==> config.mk <==
export PLATFORM = ihp-sg13g2
export DESIGN_NAME = logic_pipe
export DESIGN_NICKNAME = d
export VERILOG_FILES = /design/src/rtl/logic_pipe.sv
export SDC_FILE = /design/constraint.sdc
export NUM_CORES = 1
export LEC_CHECK = 0
export BUFFER_PORTS_ARGS = -buffer_cell sg13g2_buf_2
export CAP_MARGIN = 20
export CELL_PAD_IN_SITES_DETAIL_PLACEMENT = 1
export CELL_PAD_IN_SITES_GLOBAL_PLACEMENT = 1
export CORE_MARGIN = 17
export CORE_UTILIZATION = 36
export CTS_BUF_LIST = sg13g2_buf_4 sg13g2_buf_8 sg13g2_buf_16
export DETAILED_ROUTE_END_ITERATION = 7
export HOLD_SLACK_MARGIN = 0.06
export PLACE_DENSITY = 0.69
export RECOVER_POWER = 25
export REMOVE_ABC_BUFFERS = 1
export SYNTH_ARGS = -nofsm -noshare
export SYNTH_HDL_FRONTEND = slang
export SYNTH_SLANG_ARGS = --single-unit
==> constraint.sdc <==
create_clock -name clk -period 0.99 [get_ports clk]
set_input_delay 0.1485 -clock clk [delete_from_list [all_inputs] [get_ports clk]]
set_output_delay 0.1485 -clock clk [all_outputs]
set_load 0.01 [all_outputs]
==> src/rtl/logic_pipe.sv <==
// Pipelined bitwise logic unit (AND/OR/XOR/ANDN) with per-stage valid/ready
// flow control; empty stages collapse so items advance even when the output stalls.
module logic_pipe #(
    parameter int WIDTH = 32,
    parameter int DEPTH = 3
) (
    input  logic                       clk,
    input  logic                       rst,
    input  logic                       in_valid,
    output logic                       in_ready,
    input  logic [1:0]                 in_op,
    input  logic [WIDTH-1:0]           in_a,
    input  logic [WIDTH-1:0]           in_b,
    output logic                       out_valid,
    input  logic                       out_ready,
    output logic [WIDTH-1:0]           out_c,
    output logic [$clog2(DEPTH+1)-1:0] occupancy
);

    localparam int OCC_W = $clog2(DEPTH+1);

    logic [WIDTH-1:0] result;
    logic [DEPTH-1:0] valid_reg;
    logic [DEPTH-1:0] valid_next;
    logic [DEPTH-1:0] src_valid;
    logic [WIDTH-1:0] data_reg [DEPTH];
    logic [WIDTH-1:0] src_data [DEPTH];
    logic [DEPTH:0]   ready;
    logic [OCC_W-1:0] occ_reg;
    logic [OCC_W-1:0] occ_next;

    always_comb begin
        case (in_op)
            2'b00:   result = in_a & in_b;
            2'b01:   result = in_a | in_b;
            2'b10:   result = in_a ^ in_b;
            default: result = in_a & ~in_b;
        endcase
    end

    // Each stage loads from its upstream neighbour; stage 0 loads the fresh result.
    genvar gi;
    generate
        for (gi = 0; gi < DEPTH; gi++) begin : g_src
            if (gi == 0) begin : g_head
                assign src_valid[gi] = in_valid;
                assign src_data[gi]  = result;
            end else begin : g_body
                assign src_valid[gi] = valid_reg[gi-1];
                assign src_data[gi]  = data_reg[gi-1];
            end
        end
    endgenerate

    // A stage may load when it is empty or when everything downstream can move.
    always_comb begin
        ready      = '0;
        valid_next = '0;
        occ_next   = '0;
        ready[DEPTH] = out_ready;
        for (int i = DEPTH - 1; i >= 0; i--) begin
            ready[i] = !valid_reg[i] | ready[i+1];
        end
        for (int i = 0; i < DEPTH; i++) begin
            valid_next[i] = ready[i] ? src_valid[i] : valid_reg[i];
            occ_next      = occ_next + OCC_W'(valid_next[i]);
        end
    end

    always_ff @(posedge clk) begin
        if (rst) begin
            valid_reg <= '0;
            occ_reg   <= '0;
            for (int i = 0; i < DEPTH; i++) begin
                data_reg[i] <= '0;
            end
        end else begin
            valid_reg <= valid_next;
            occ_reg   <= occ_next;
            for (int i = 0; i < DEPTH; i++) begin
                if (ready[i]) begin
                    data_reg[i] <= src_data[i];
                end
            end
        end
    end

    assign in_ready  = ready[0] & ~rst;
    assign out_valid = valid_reg[DEPTH-1];
    assign out_c     = data_reg[DEPTH-1];
    assign occupancy = occ_reg;

endmodule

* Word-level counts from Yosys, hierarchy flattened
Memory sizes are Yosys's and may differ from the RTL's.
Index checks and enable logic that the tools add are counted.
** Cells by class
- Reduce and logical (&&, ||, !) cells :: 4
- $add $sub $neg :: 2
- Muxes and demuxes :: 18
- Bitwise logic cells :: 13
- Equality and inequality tests :: 2
** Operator list (count)
- $mux 32 :: 3
- $pmux 32 s3 :: 1
- $and 32x32->32 :: 2
- $not 32->32 :: 1
- $or 32x32->32 :: 1
- $xor 32x32->32 :: 1
- $mux 1 :: 14
- $or 1x1->1 :: 6
- $logic_not 1->1 :: 3
- $add 1x1->2 :: 1
- $add 2x1->2 :: 1
- $eq 2x1->1 const B :: 1
- $eq 2x2->1 const B :: 1
- $logic_not 2->1 :: 1
- $and 1x1->1 :: 1
- $not 1->1 :: 1
** Word-level totals
- Memories :: 1
- Logic and storage cells :: 42
- RAM bits :: 96
- Output and inout port bits :: 36
- Bits in registers :: 5
** Memory list
- data_reg :: depth 3, width 32, rd ports 3, clocked after Yosys merged registers in 0, write ports 3, RTL line 26 : logic [WIDTH-1:0] data_reg [DEPTH];

* Depth between registers and ports, before layout
Gate-level depths: netlist of the first run.
- Depth in word-level cells :: 8
- Mapped depth :: 7

* Worst setup path after synthesis of the first run
OpenSTA, ideal clock, no wires.
- Path kind :: register to register
- Start point :: register valid_reg[2]
- End point :: memory data_reg[0][19]
- Clock period less this slack :: 0.915 ns
- Slack :: 0.075 ns
- Stages on the path, launching flop included :: 7
- Setup time :: 0.116 ns
- Required time :: 0.874 ns
- Arrival time :: 0.799 ns
- Cell sequence :: dfrbpq_1 nand2b_2 buf_8 nor3_2 buf_8 a22oi_1 inv_1
** RTL lines
- start: declaration :: RTL line 23 : logic [DEPTH-1:0] valid_reg;
- start signal: assignment :: RTL line 78 : valid_reg <= valid_next;
- end: declaration :: RTL line 26

* Worst setup path in the final report of the first run
- Start point :: register valid_reg[1]
- End point :: output in_ready
** On the way
- Word-level cells in the longest chain between the ends :: 4
** Ends and longest elaborated chain
- $logic_not 1->1 :: RTL line 62 : ready[i] = !valid_reg[i] | ready[i+1];
- $or 1x1->1 (2 in series) :: RTL line 62
- $and 1x1->1 :: RTL line 88 : assign in_ready = ready[0] & ~rst;
- end: declaration :: RTL line 10 : output logic in_ready,
Every way passes these cells.

==> impl_metrics.tcl, run 1 <==
set metrics [dict create \
    largest_reg_flops 96 \
    taps 0 \
    cts.root.buffer_cell "buf_8" \
    crit_fanout 5 \
    synth_comb_area_leader "simple AND/OR/NAND/NOR gates" \
    vias 4519 \
    core_area_um2 25600 \
    synth_simple_gate_area_frac 0.171 \
    p_leak_uw 0.792 \
    crit_start "valid_reg[1]" \
    grt_pass1_wl_um 32900 \
    fanout_violations 1 \
    hold_depth 3 \
    dieArea_um2 38300 \
    io_pins 106 \
    hpwl_um 16700 \
    clock-sinks 101 \
    cp_data_required_time_ps 840 \
    tns_ps -24.9 \
    p_sw_uw 1720 \
    synth_area_um2 9420 \
    rows 42 \
    power.density_nw_per_um2 792 \
    cp-start-kind "register" \
    layout.nets 912 \
    cp-end-kind "output pin" \
    gr-total-overflow 0 \
    worst_pin_slew_ps 259 \
    grt_max_degree 17 \
    yosys.area.top_type_share 0.525 \
    cts_buffers 17 \
    start_util 0.368 \
    r2r_start "valid_reg[1]" \
    synth_top_area_cell "dfrbpq_1" \
    p_int_uw 8600 \
    finalWorstSetupSlack_ps -20.7 \
    synthTopCellsByArea "dfrbpq_1 (53%), nand2_1 (12%), a21oi_1 (7.7%), mux2_1 (5.2%), a221oi_1 (4.0%)" \
    ys_types 26 \
    netlist_instances 594 \
    seq_power_share 0.567 \
    fin_area_um2 13000 \
    setup_viol 2 \
    seq_area_frac_synth 0.525 \
    grt_pass1_vias 4795 \
    placed_cell_area_um2 11300 \
    antenna_cells 0 \
    ff2ff_setup_slack_ps 0 \
    p_total_uw 10300 \
    remaining_drc_errors 0 \
    cpMaxStageDelayCell "dfrbpq_2" \
    vias_per_cell 5.31 \
    layout_common_cells "nand2_1 (125), buf_2 (102), tiehi (101)" \
    slowest_delay_ps 210 \
    avgRoutedWirePerCell_um 25.9 \
    rsz0062_at_grt "yes" \
    crit_chain "and2_2 -> a21oi_2 -> buf_8 -> buf_8" \
    layout_commonest_cell "nand2_1" \
    synthMuxAreaShare 0.0520 \
    chipHeight_um 196 \
    outcome "finished, violations left" \
    gp_congestion 0.506 \
    period_needed_ps 1010 \
    cap_violations 0 \
    crit_buf_inv 2 \
    clkPwrFrac 0.355 \
    worstHoldPathType "in -> reg" \
    finalClockSkew_ps 3.06 \
    cts_tree "done" \
    whs_ps 101 \
    hold_viol_final 0 \
    drtPass1Iterations 4 \
    synth_compound_area_frac 0.161 \
    power_frac_comb 0.078 \
    critPathTopFamily "flip-flops" \
    antenna_found_initial 0 \
    r2r-end "data_reg[0][23]" \
    cts_max_level 4 \
    finalCritPeriodShare 1.02 \
    port_buffers 105 \
    clock_latency_ps 290 \
    violations "max-fanout violations, negative setup slack" \
    slew_viol_final 0 \
    reg2regPathDepth 7 \
    die_x_um 196 \
    hold_start "in_b[18]" \
    post-place-ws_ps -52.7 \
    synth_xor_area_frac 0.00308 \
    hold_end "data_reg[0][18]" \
    path_class "reg -> out" \
    finalWirelength_um 22100 \
    syn_to_final_growth_pct 38.2 \
    drive_gt1_frac 0.277 \
    ys_warn_count 1 \
    postRouteAntennaNets 0 \
    switching_share 0.167 \
    drtIter0Drc 191 \
    ys_seq_elements 101 \
    cp.arrival_ps 860 \
    max_slew_margin 0.897 \
    fmax_mhz 989 \
    grt_use_total 0.0739 \
    syn_area_per_cell_um2 15.9 \
    critPathMostFrequentCell "buf_8" \
    clockBufferDepth 2 \
    peakVddDrop_uv 45200 \
    path_clk_slew_ps 30 \
]
[logic make-up (layout without fill, tap and decap cells)]
kind of cell / count (synthesis) / after routing
other: 1 / 101
XOR/XNOR: 2 / 2
multiplexers: 27 / 27
AO/OA/AOI/OAI: 146 / 146
flip-flops: 101 / 101
AND/OR/NAND/NOR: 214 / 214
buffers and inverters: 103 / 260
[worst max path at each step]
stage                            endpoint  slack, ps  depth (start not counted)
after floorplan           data_reg[0][10]       -930                          4
after global placement    data_reg[0][77]        -40                          6
after detailed placement  data_reg[0][77]        -50                          6
after CTS                        in_ready        -80                          5
after global routing             in_ready       -100                          4
final                            in_ready        -20                          4
[synth_stat cells, drive strengths merged]
master / number
a221oi: 26
nand2: 163
or2: 1
nor2b: 7
nor3: 3
nor2: 32
nand2b: 7
o21ai: 13
dfrbpq: 101
xnor2: 1
and2: 1
tiehi: 1
mux2: 27
inv: 29
buf: 74
xor2: 1
a21oi: 81
a22oi: 26
[worst min-delay path: cells and delay by family]
family          cells  cell delay [ps]
buf+inv             1               70
compound gates      2              140
[per-stage QoR]
step	std cells	utilization
floorplan	620	-
global placement	802	0.443
detailed placement	802	0.443
CTS	837	0.481
global route	851	0.509
finish	851	0.509
[power groups by stage]
stage | clock network (µW) | registers (µW) | logic, µW
after floorplan | 0 | 5870 | 320
after global placement | 0 | 5880 | 693
after detailed placement | 0 | 5890 | 723
after CTS | 3730 | 5840 | 747
after global routing | 3880 | 5860 | 892
final | 3670 | 5850 | 804
[cell type report]
| cell class | instances | area [µm²] |
|---|---|---|
| sequential | 101 | 4950 |
| tie | 101 | 733 |
| clock buffer | 17 | 749 |
| multi-input combinational | 389 | 3940 |
| timing repair buffer | 203 | 2430 |
| inverter | 29 | 158 |
| fill | 1736 | 12600 |
| clock inverter | 11 | 59.9 |
[what timing repair did]
item                                    CTS  global route
resized for setup                        19            99
hold buffers                              1             0
endpoints found under the hold margin     1             0
pin swaps                                 2            36
setup buffers                             6            16
endpoints found under the setup margin   26            87
[routing by layer]
layer / wire [µm] / share of wire / up-vias / GRT usage
Metal5: 0 / 0 / - / 0
Metal4: 149 / 0.0067 / 0 / 0.000231
Metal3: 8420 / 0.38 / 32 / 0.106
Metal2: 13500 / 0.61 / 2029 / 0.201
Metal1: - / - / 2458 / -
Note: power is estimated with default switching activity, not from simulation.
==> inputs of run 2 (changes only) <==
--- a/config.mk
+++ b/config.mk
@@ -14,7 +14,7 @@
 export CTS_BUF_LIST = sg13g2_buf_4 sg13g2_buf_8 sg13g2_buf_16
 export DETAILED_ROUTE_END_ITERATION = 7
 export HOLD_SLACK_MARGIN = 0.06
-export PLACE_DENSITY = 0.69
+export PLACE_DENSITY = 0.75
 export RECOVER_POWER = 25
 export REMOVE_ABC_BUFFERS = 1
 export SYNTH_ARGS = -nofsm -noshare
==> impl_metrics.tcl, run 2 (synthesis results as in run 1) <==
set metrics [dict create \
    postRouteAntennaNets 0 \
    cap_violations 0 \
    crit_fanout 2 \
    cts_buffers 17 \
    cp_data_required_time_ps 840 \
    dieArea_um2 38300 \
    worstHoldPathType "in -> reg" \
    grt_pass1_vias 4963 \
    core_area_um2 25600 \
    hold_start "in_b[18]" \
    clock_latency_ps 300 \
    cts.root.buffer_cell "buf_8" \
    path_class "reg -> out" \
    crit_chain "nor2b_2 -> a21oi_2 -> buf_8 -> buf_16 -> buf_16" \
    clkPwrFrac 0.357 \
    seq_power_share 0.567 \
    power.density_nw_per_um2 817 \
    outcome "finished, violations left" \
    period_needed_ps 1100 \
    whs_ps 87.3 \
    p_leak_uw 0.805 \
    hold_end "data_reg[0][18]" \
    fmax_mhz 912 \
    taps 0 \
    largest_reg_flops 96 \
    r2r_start "valid_reg[2]" \
    grt_pass1_wl_um 33600 \
    cp.arrival_ps 950 \
    rows 42 \
    drtIter0Drc 159 \
    fanout_violations 1 \
    port_buffers 105 \
    setup_viol 78 \
    drive_gt1_frac 0.211 \
    hpwl_um 17000 \
    clockBufferDepth 2 \
    avgRoutedWirePerCell_um 26.2 \
    max_slew_margin 0.919 \
    path_clk_slew_ps 30 \
    worst_pin_slew_ps 203 \
    clock-sinks 101 \
    placed_cell_area_um2 11300 \
    cp-end-kind "output pin" \
    cp-start-kind "register" \
    grt_use_total 0.0758 \
    ff2ff_setup_slack_ps -90 \
    start_util 0.368 \
    gp_congestion 0.490 \
    gr-total-overflow 0 \
    remaining_drc_errors 0 \
    layout_common_cells "nand2_1 (160), buf_2 (109), tiehi (101)" \
    slowest_delay_ps 190 \
    drtPass1Iterations 5 \
    r2r-end "data_reg[0][29]" \
    fin_area_um2 12600 \
    layout.nets 908 \
    critPathMostFrequentCell "buf_16" \
    grt_max_degree 17 \
    antenna_cells 0 \
    rsz0062_at_grt "yes" \
    cts_max_level 4 \
    power_frac_comb 0.076 \
    antenna_found_initial 0 \
    hold_depth 3 \
    reg2regPathDepth 8 \
    io_pins 106 \
    finalClockSkew_ps 3.71 \
    violations "max-fanout violations, negative setup slack" \
    syn_to_final_growth_pct 33.8 \
    p_int_uw 8590 \
    layout_commonest_cell "nand2_1" \
    finalWorstSetupSlack_ps -107 \
    peakVddDrop_uv 16700 \
    chipHeight_um 196 \
    vias 4651 \
    finalWirelength_um 22200 \
    slew_viol_final 0 \
    cpMaxStageDelayCell "dfrbpq_1" \
    die_x_um 196 \
    cts_tree "done" \
    p_sw_uw 1710 \
    vias_per_cell 5.49 \
    switching_share 0.166 \
    finalCritPeriodShare 1.11 \
    hold_viol_final 0 \
]
==> run 2: cell count changes in the layout (fill, tap and decap cells not counted), sizes merged <==
| cell | delta |
|---|---|
| buf | -4 |
==> run 2: how the worst max path moves through the flow <==
stage	from	end	slack [ps]	cells past startpoint
floorplan	valid_reg[2]	data_reg[0][10]	-930	4
global placement	in_op[0]	data_reg[0][28]	-20	7
detailed placement	rst	data_reg[0][44]	-20	6
CTS	valid_reg[2]	in_ready	-150	6
global route	valid_reg[2]	in_ready	-180	5
finish	valid_reg[2]	in_ready	-110	5
==> run 2: worst max-delay path, delay by kind of cell, from the launching register on <==
kind	cells	cell delay [ps]
flops	1	190
compound gates	1	90
simple gates	1	130
buf+inv	3	240
==> run 2: timing repair <==
action	in CTS	in global routing
setup buffers	10	8
hold buffers	1	0
endpoints found under the hold margin	1	0
resized for setup	16	23
pin swaps	3	6
endpoints found under the setup margin	12	99
==> run 2: cell type report <==
| class | count | area [µm²] |
|---|---|---|
| sequential | 101 | 4950 |
| clock inverter | 11 | 59.9 |
| tie | 101 | 733 |
| fill | 1782 | 13000 |
| timing repair buffer | 199 | 2280 |
| inverter | 29 | 158 |
| clock buffer | 17 | 749 |
| multi-input combinational | 389 | 3680 |
==> run 2: through the flow <==
step | util | TNS (ps) | std cells | setup WS (ps) | power (µW)
2_1_floorplan | - | -70690 | 620 | -933 | 6190
3_3_place_gp | 0.443 | -38.9 | 800 | -17.3 | 6560
3_5_place_dp | 0.443 | -243 | 802 | -24.9 | 6600
4_1_cts | 0.485 | -864 | 840 | -145 | 10300
5_1_grt | 0.492 | -7280 | 847 | -175 | 10600
6_report | 0.492 | -1920 | 847 | -107 | 10300
==> run 2: power groups by stage <==
stage	sequential [µW]	clock, µW	combinational [µW]
2_1_floorplan	5870	0	320
3_3_place_gp	5880	0	678
3_5_place_dp	5890	0	714
4_1_cts	5840	3730	751
5_1_grt	5850	3890	868
6_report	5840	3680	780
==> run 2: layer usage <==
layer / routed length (µm) / global-route usage
Metal2: 13300 / 0.207
Metal3: 8500 / 0.108
Metal4: 367 / 0
Metal5: 0 / 0
==> inputs of run 3 (changes only) <==
--- a/config.mk
+++ b/config.mk
@@ -17,6 +17,7 @@
 export PLACE_DENSITY = 0.75
 export RECOVER_POWER = 25
 export REMOVE_ABC_BUFFERS = 1
+export SETUP_SLACK_MARGIN = 0.1
 export SYNTH_ARGS = -nofsm -noshare
 export SYNTH_HDL_FRONTEND = slang
 export SYNTH_SLANG_ARGS = --single-unit
==> impl_metrics.tcl, run 3 (synthesis results as in run 1) <==
set metrics [dict create \
    cts_tree "done" \
    p_leak_uw 0.755 \
    power.density_nw_per_um2 754 \
    whs_ps 93.7 \
    metal3_usage 0.116 \
    layout_common_cells "buf_2 (119), dfrbpq_1 (101), tiehi (101)" \
    postRouteAntennaNets 0 \
    antenna_cells 0 \
    grt_pass1_wl_um 36800 \
    cp-end-kind "register" \
    metal2_usage 0.234 \
    max_slew_margin 0.901 \
    antenna_found_initial 0 \
    io_pins 106 \
    fmax_mhz 864 \
    largest_reg_flops 96 \
    crit_chain "nor2b_2 -> buf_2 -> buf_1 -> buf_2 -> buf_8 -> nand2_2 -> buf_8 -> buf_8 -> nand2_2 -> a21oi_2" \
    path_clk_slew_ps 30 \
    cts_max_level 4 \
    avgRoutedWirePerCell_um 28.8 \
    drtPass1Iterations 4 \
    finalWirelength_um 24700 \
    layout_commonest_cell "buf_2" \
    vias 4835 \
    cap_violations 0 \
    finalClockSkew_ps 6.00 \
    chipHeight_um 196 \
    remaining_drc_errors 0 \
    gr-total-overflow 0 \
    critPathTopFamily "buffers and inverters" \
    hpwl_um 17000 \
    layout.nets 917 \
    cts.root.buffer_cell "buf_8" \
    die_x_um 196 \
    cp-endpoint "data_reg[0][51]" \
    worstHoldPathType "in -> reg" \
    dieArea_um2 38300 \
    cp.arrival_ps 1330 \
    n_fill_cell 1693 \
    grt_use_total 0.0843 \
    critPathMostFrequentCell "buf_8" \
    finalWorstSetupSlack_ps -168 \
    violations "max-fanout violations, negative setup slack" \
    cpMaxStageDelayCell "dfrbpq_1" \
    slowest_delay_ps 190 \
    taps 0 \
    r2r-end "data_reg[0][51]" \
    worst_pin_slew_ps 247 \
    drive_gt1_frac 0.388 \
    drtIter0Drc 218 \
    ff2ff_setup_slack_ps -170 \
    port_buffers 105 \
    vias_per_cell 5.65 \
    p_total_uw 10500 \
    hold_viol_final 0 \
    cp-start-kind "register" \
    grt_pass1_vias 5147 \
    gp_congestion 0.490 \
    period_needed_ps 1160 \
    setup_viol 101 \
    rsz0062_at_grt "yes" \
    rows 42 \
    r2r_start "valid_reg[2]" \
    busiest_layer "Metal2" \
    cts_buffers 17 \
    grt_max_degree 17 \
    crit_buf_inv 6 \
    syn_to_final_growth_pct 47.2 \
    crit_start "valid_reg[2]" \
    start_util 0.368 \
    slew_viol_final 0 \
    metal4_usage 0.00208 \
    crit_fanout 3 \
    cp_data_required_time_ps 1160 \
    reg2regPathDepth 10 \
    path_class "reg -> reg" \
    clockBufferDepth 2 \
    peakVddDrop_uv 7450 \
    fanout_violations 1 \
    outcome "finished, violations left" \
    finalCritPeriodShare 1.17 \
    clock-sinks 101 \
    core_area_um2 25600 \
    path_depth 10 \
    clock_latency_ps 300 \
]
run 3: area by class of cell:
class                      count  area [µm²]  share of cell area
clock buffer                  17         749              0.0540
timing repair buffer         208        2960               0.213
multi-input combinational    389        4260               0.307
sequential                   101        4950               0.357
tie                          101         733              0.0529
inverter                      29         158              0.0114
clock inverter                11        59.9             0.00432
run 3: timing repair:
action	CTS	global route
gates resized for setup	183	38
hold buffers	1	0
setup buffers	19	6
pin swaps	69	22
hold endpoints to repair	1	0
cloned	0	0
setup endpoints to repair	100	102
run 3: worst reg2reg max path: cells and delay by family, from the launching register on:
family                 cells  stage delay [ps]
buffers and inverters      6              520
DFF                        1              190
AOI/OAI and AO/OA          1               60
and+or+nand+nor            3              270
run 3: how the worst min path moves through the flow:
stage | startpoint | endpoint | cells after the start
after floorplan | rst | data_reg[0][32] | 1
after global placement | data_reg[0][30] | data_reg[0][30] | 2
after detailed placement | data_reg[0][0] | data_reg[0][0] | 2
after CTS | in_b[18] | data_reg[0][18] | 3
after global routing | in_b[18] | data_reg[0][18] | 3
final | in_b[31] | data_reg[0][31] | 3
run 3: per-layer routing:
| metal | part of all wire | routed length (µm) |
|---|---|---|
| Metal5 | 0 | 0 |
| Metal4 | 0.040 | 976 |
| Metal3 | 0.37 | 9120 |
| Metal2 | 0.59 | 14600 |
run 3: per-stage QoR:
stage | setup WS [ps] | util | instances | TNS [ps] | area, µm²
6_report | -168 | 0.542 | 856 | -9500 | 13900
5_1_grt | -218 | 0.542 | 856 | -15020 | 13900
4_1_cts | -145 | 0.532 | 850 | -4350 | 13600
3_5_place_dp | -24.9 | 0.443 | 802 | -243 | 11300
3_3_place_gp | -17.3 | 0.443 | 800 | -38.9 | 11300
2_1_floorplan | -933 | - | 620 | -70690 | 9480
run 3: where the power goes:
part | switching, µW | total, µW | internal [µW]
Sequential | 91.9 | 5860 | 5770
Clock | 1240 | 3700 | 2450
Combinational | 466 | 903 | 437
Total | 1800 | 10500 | 8660
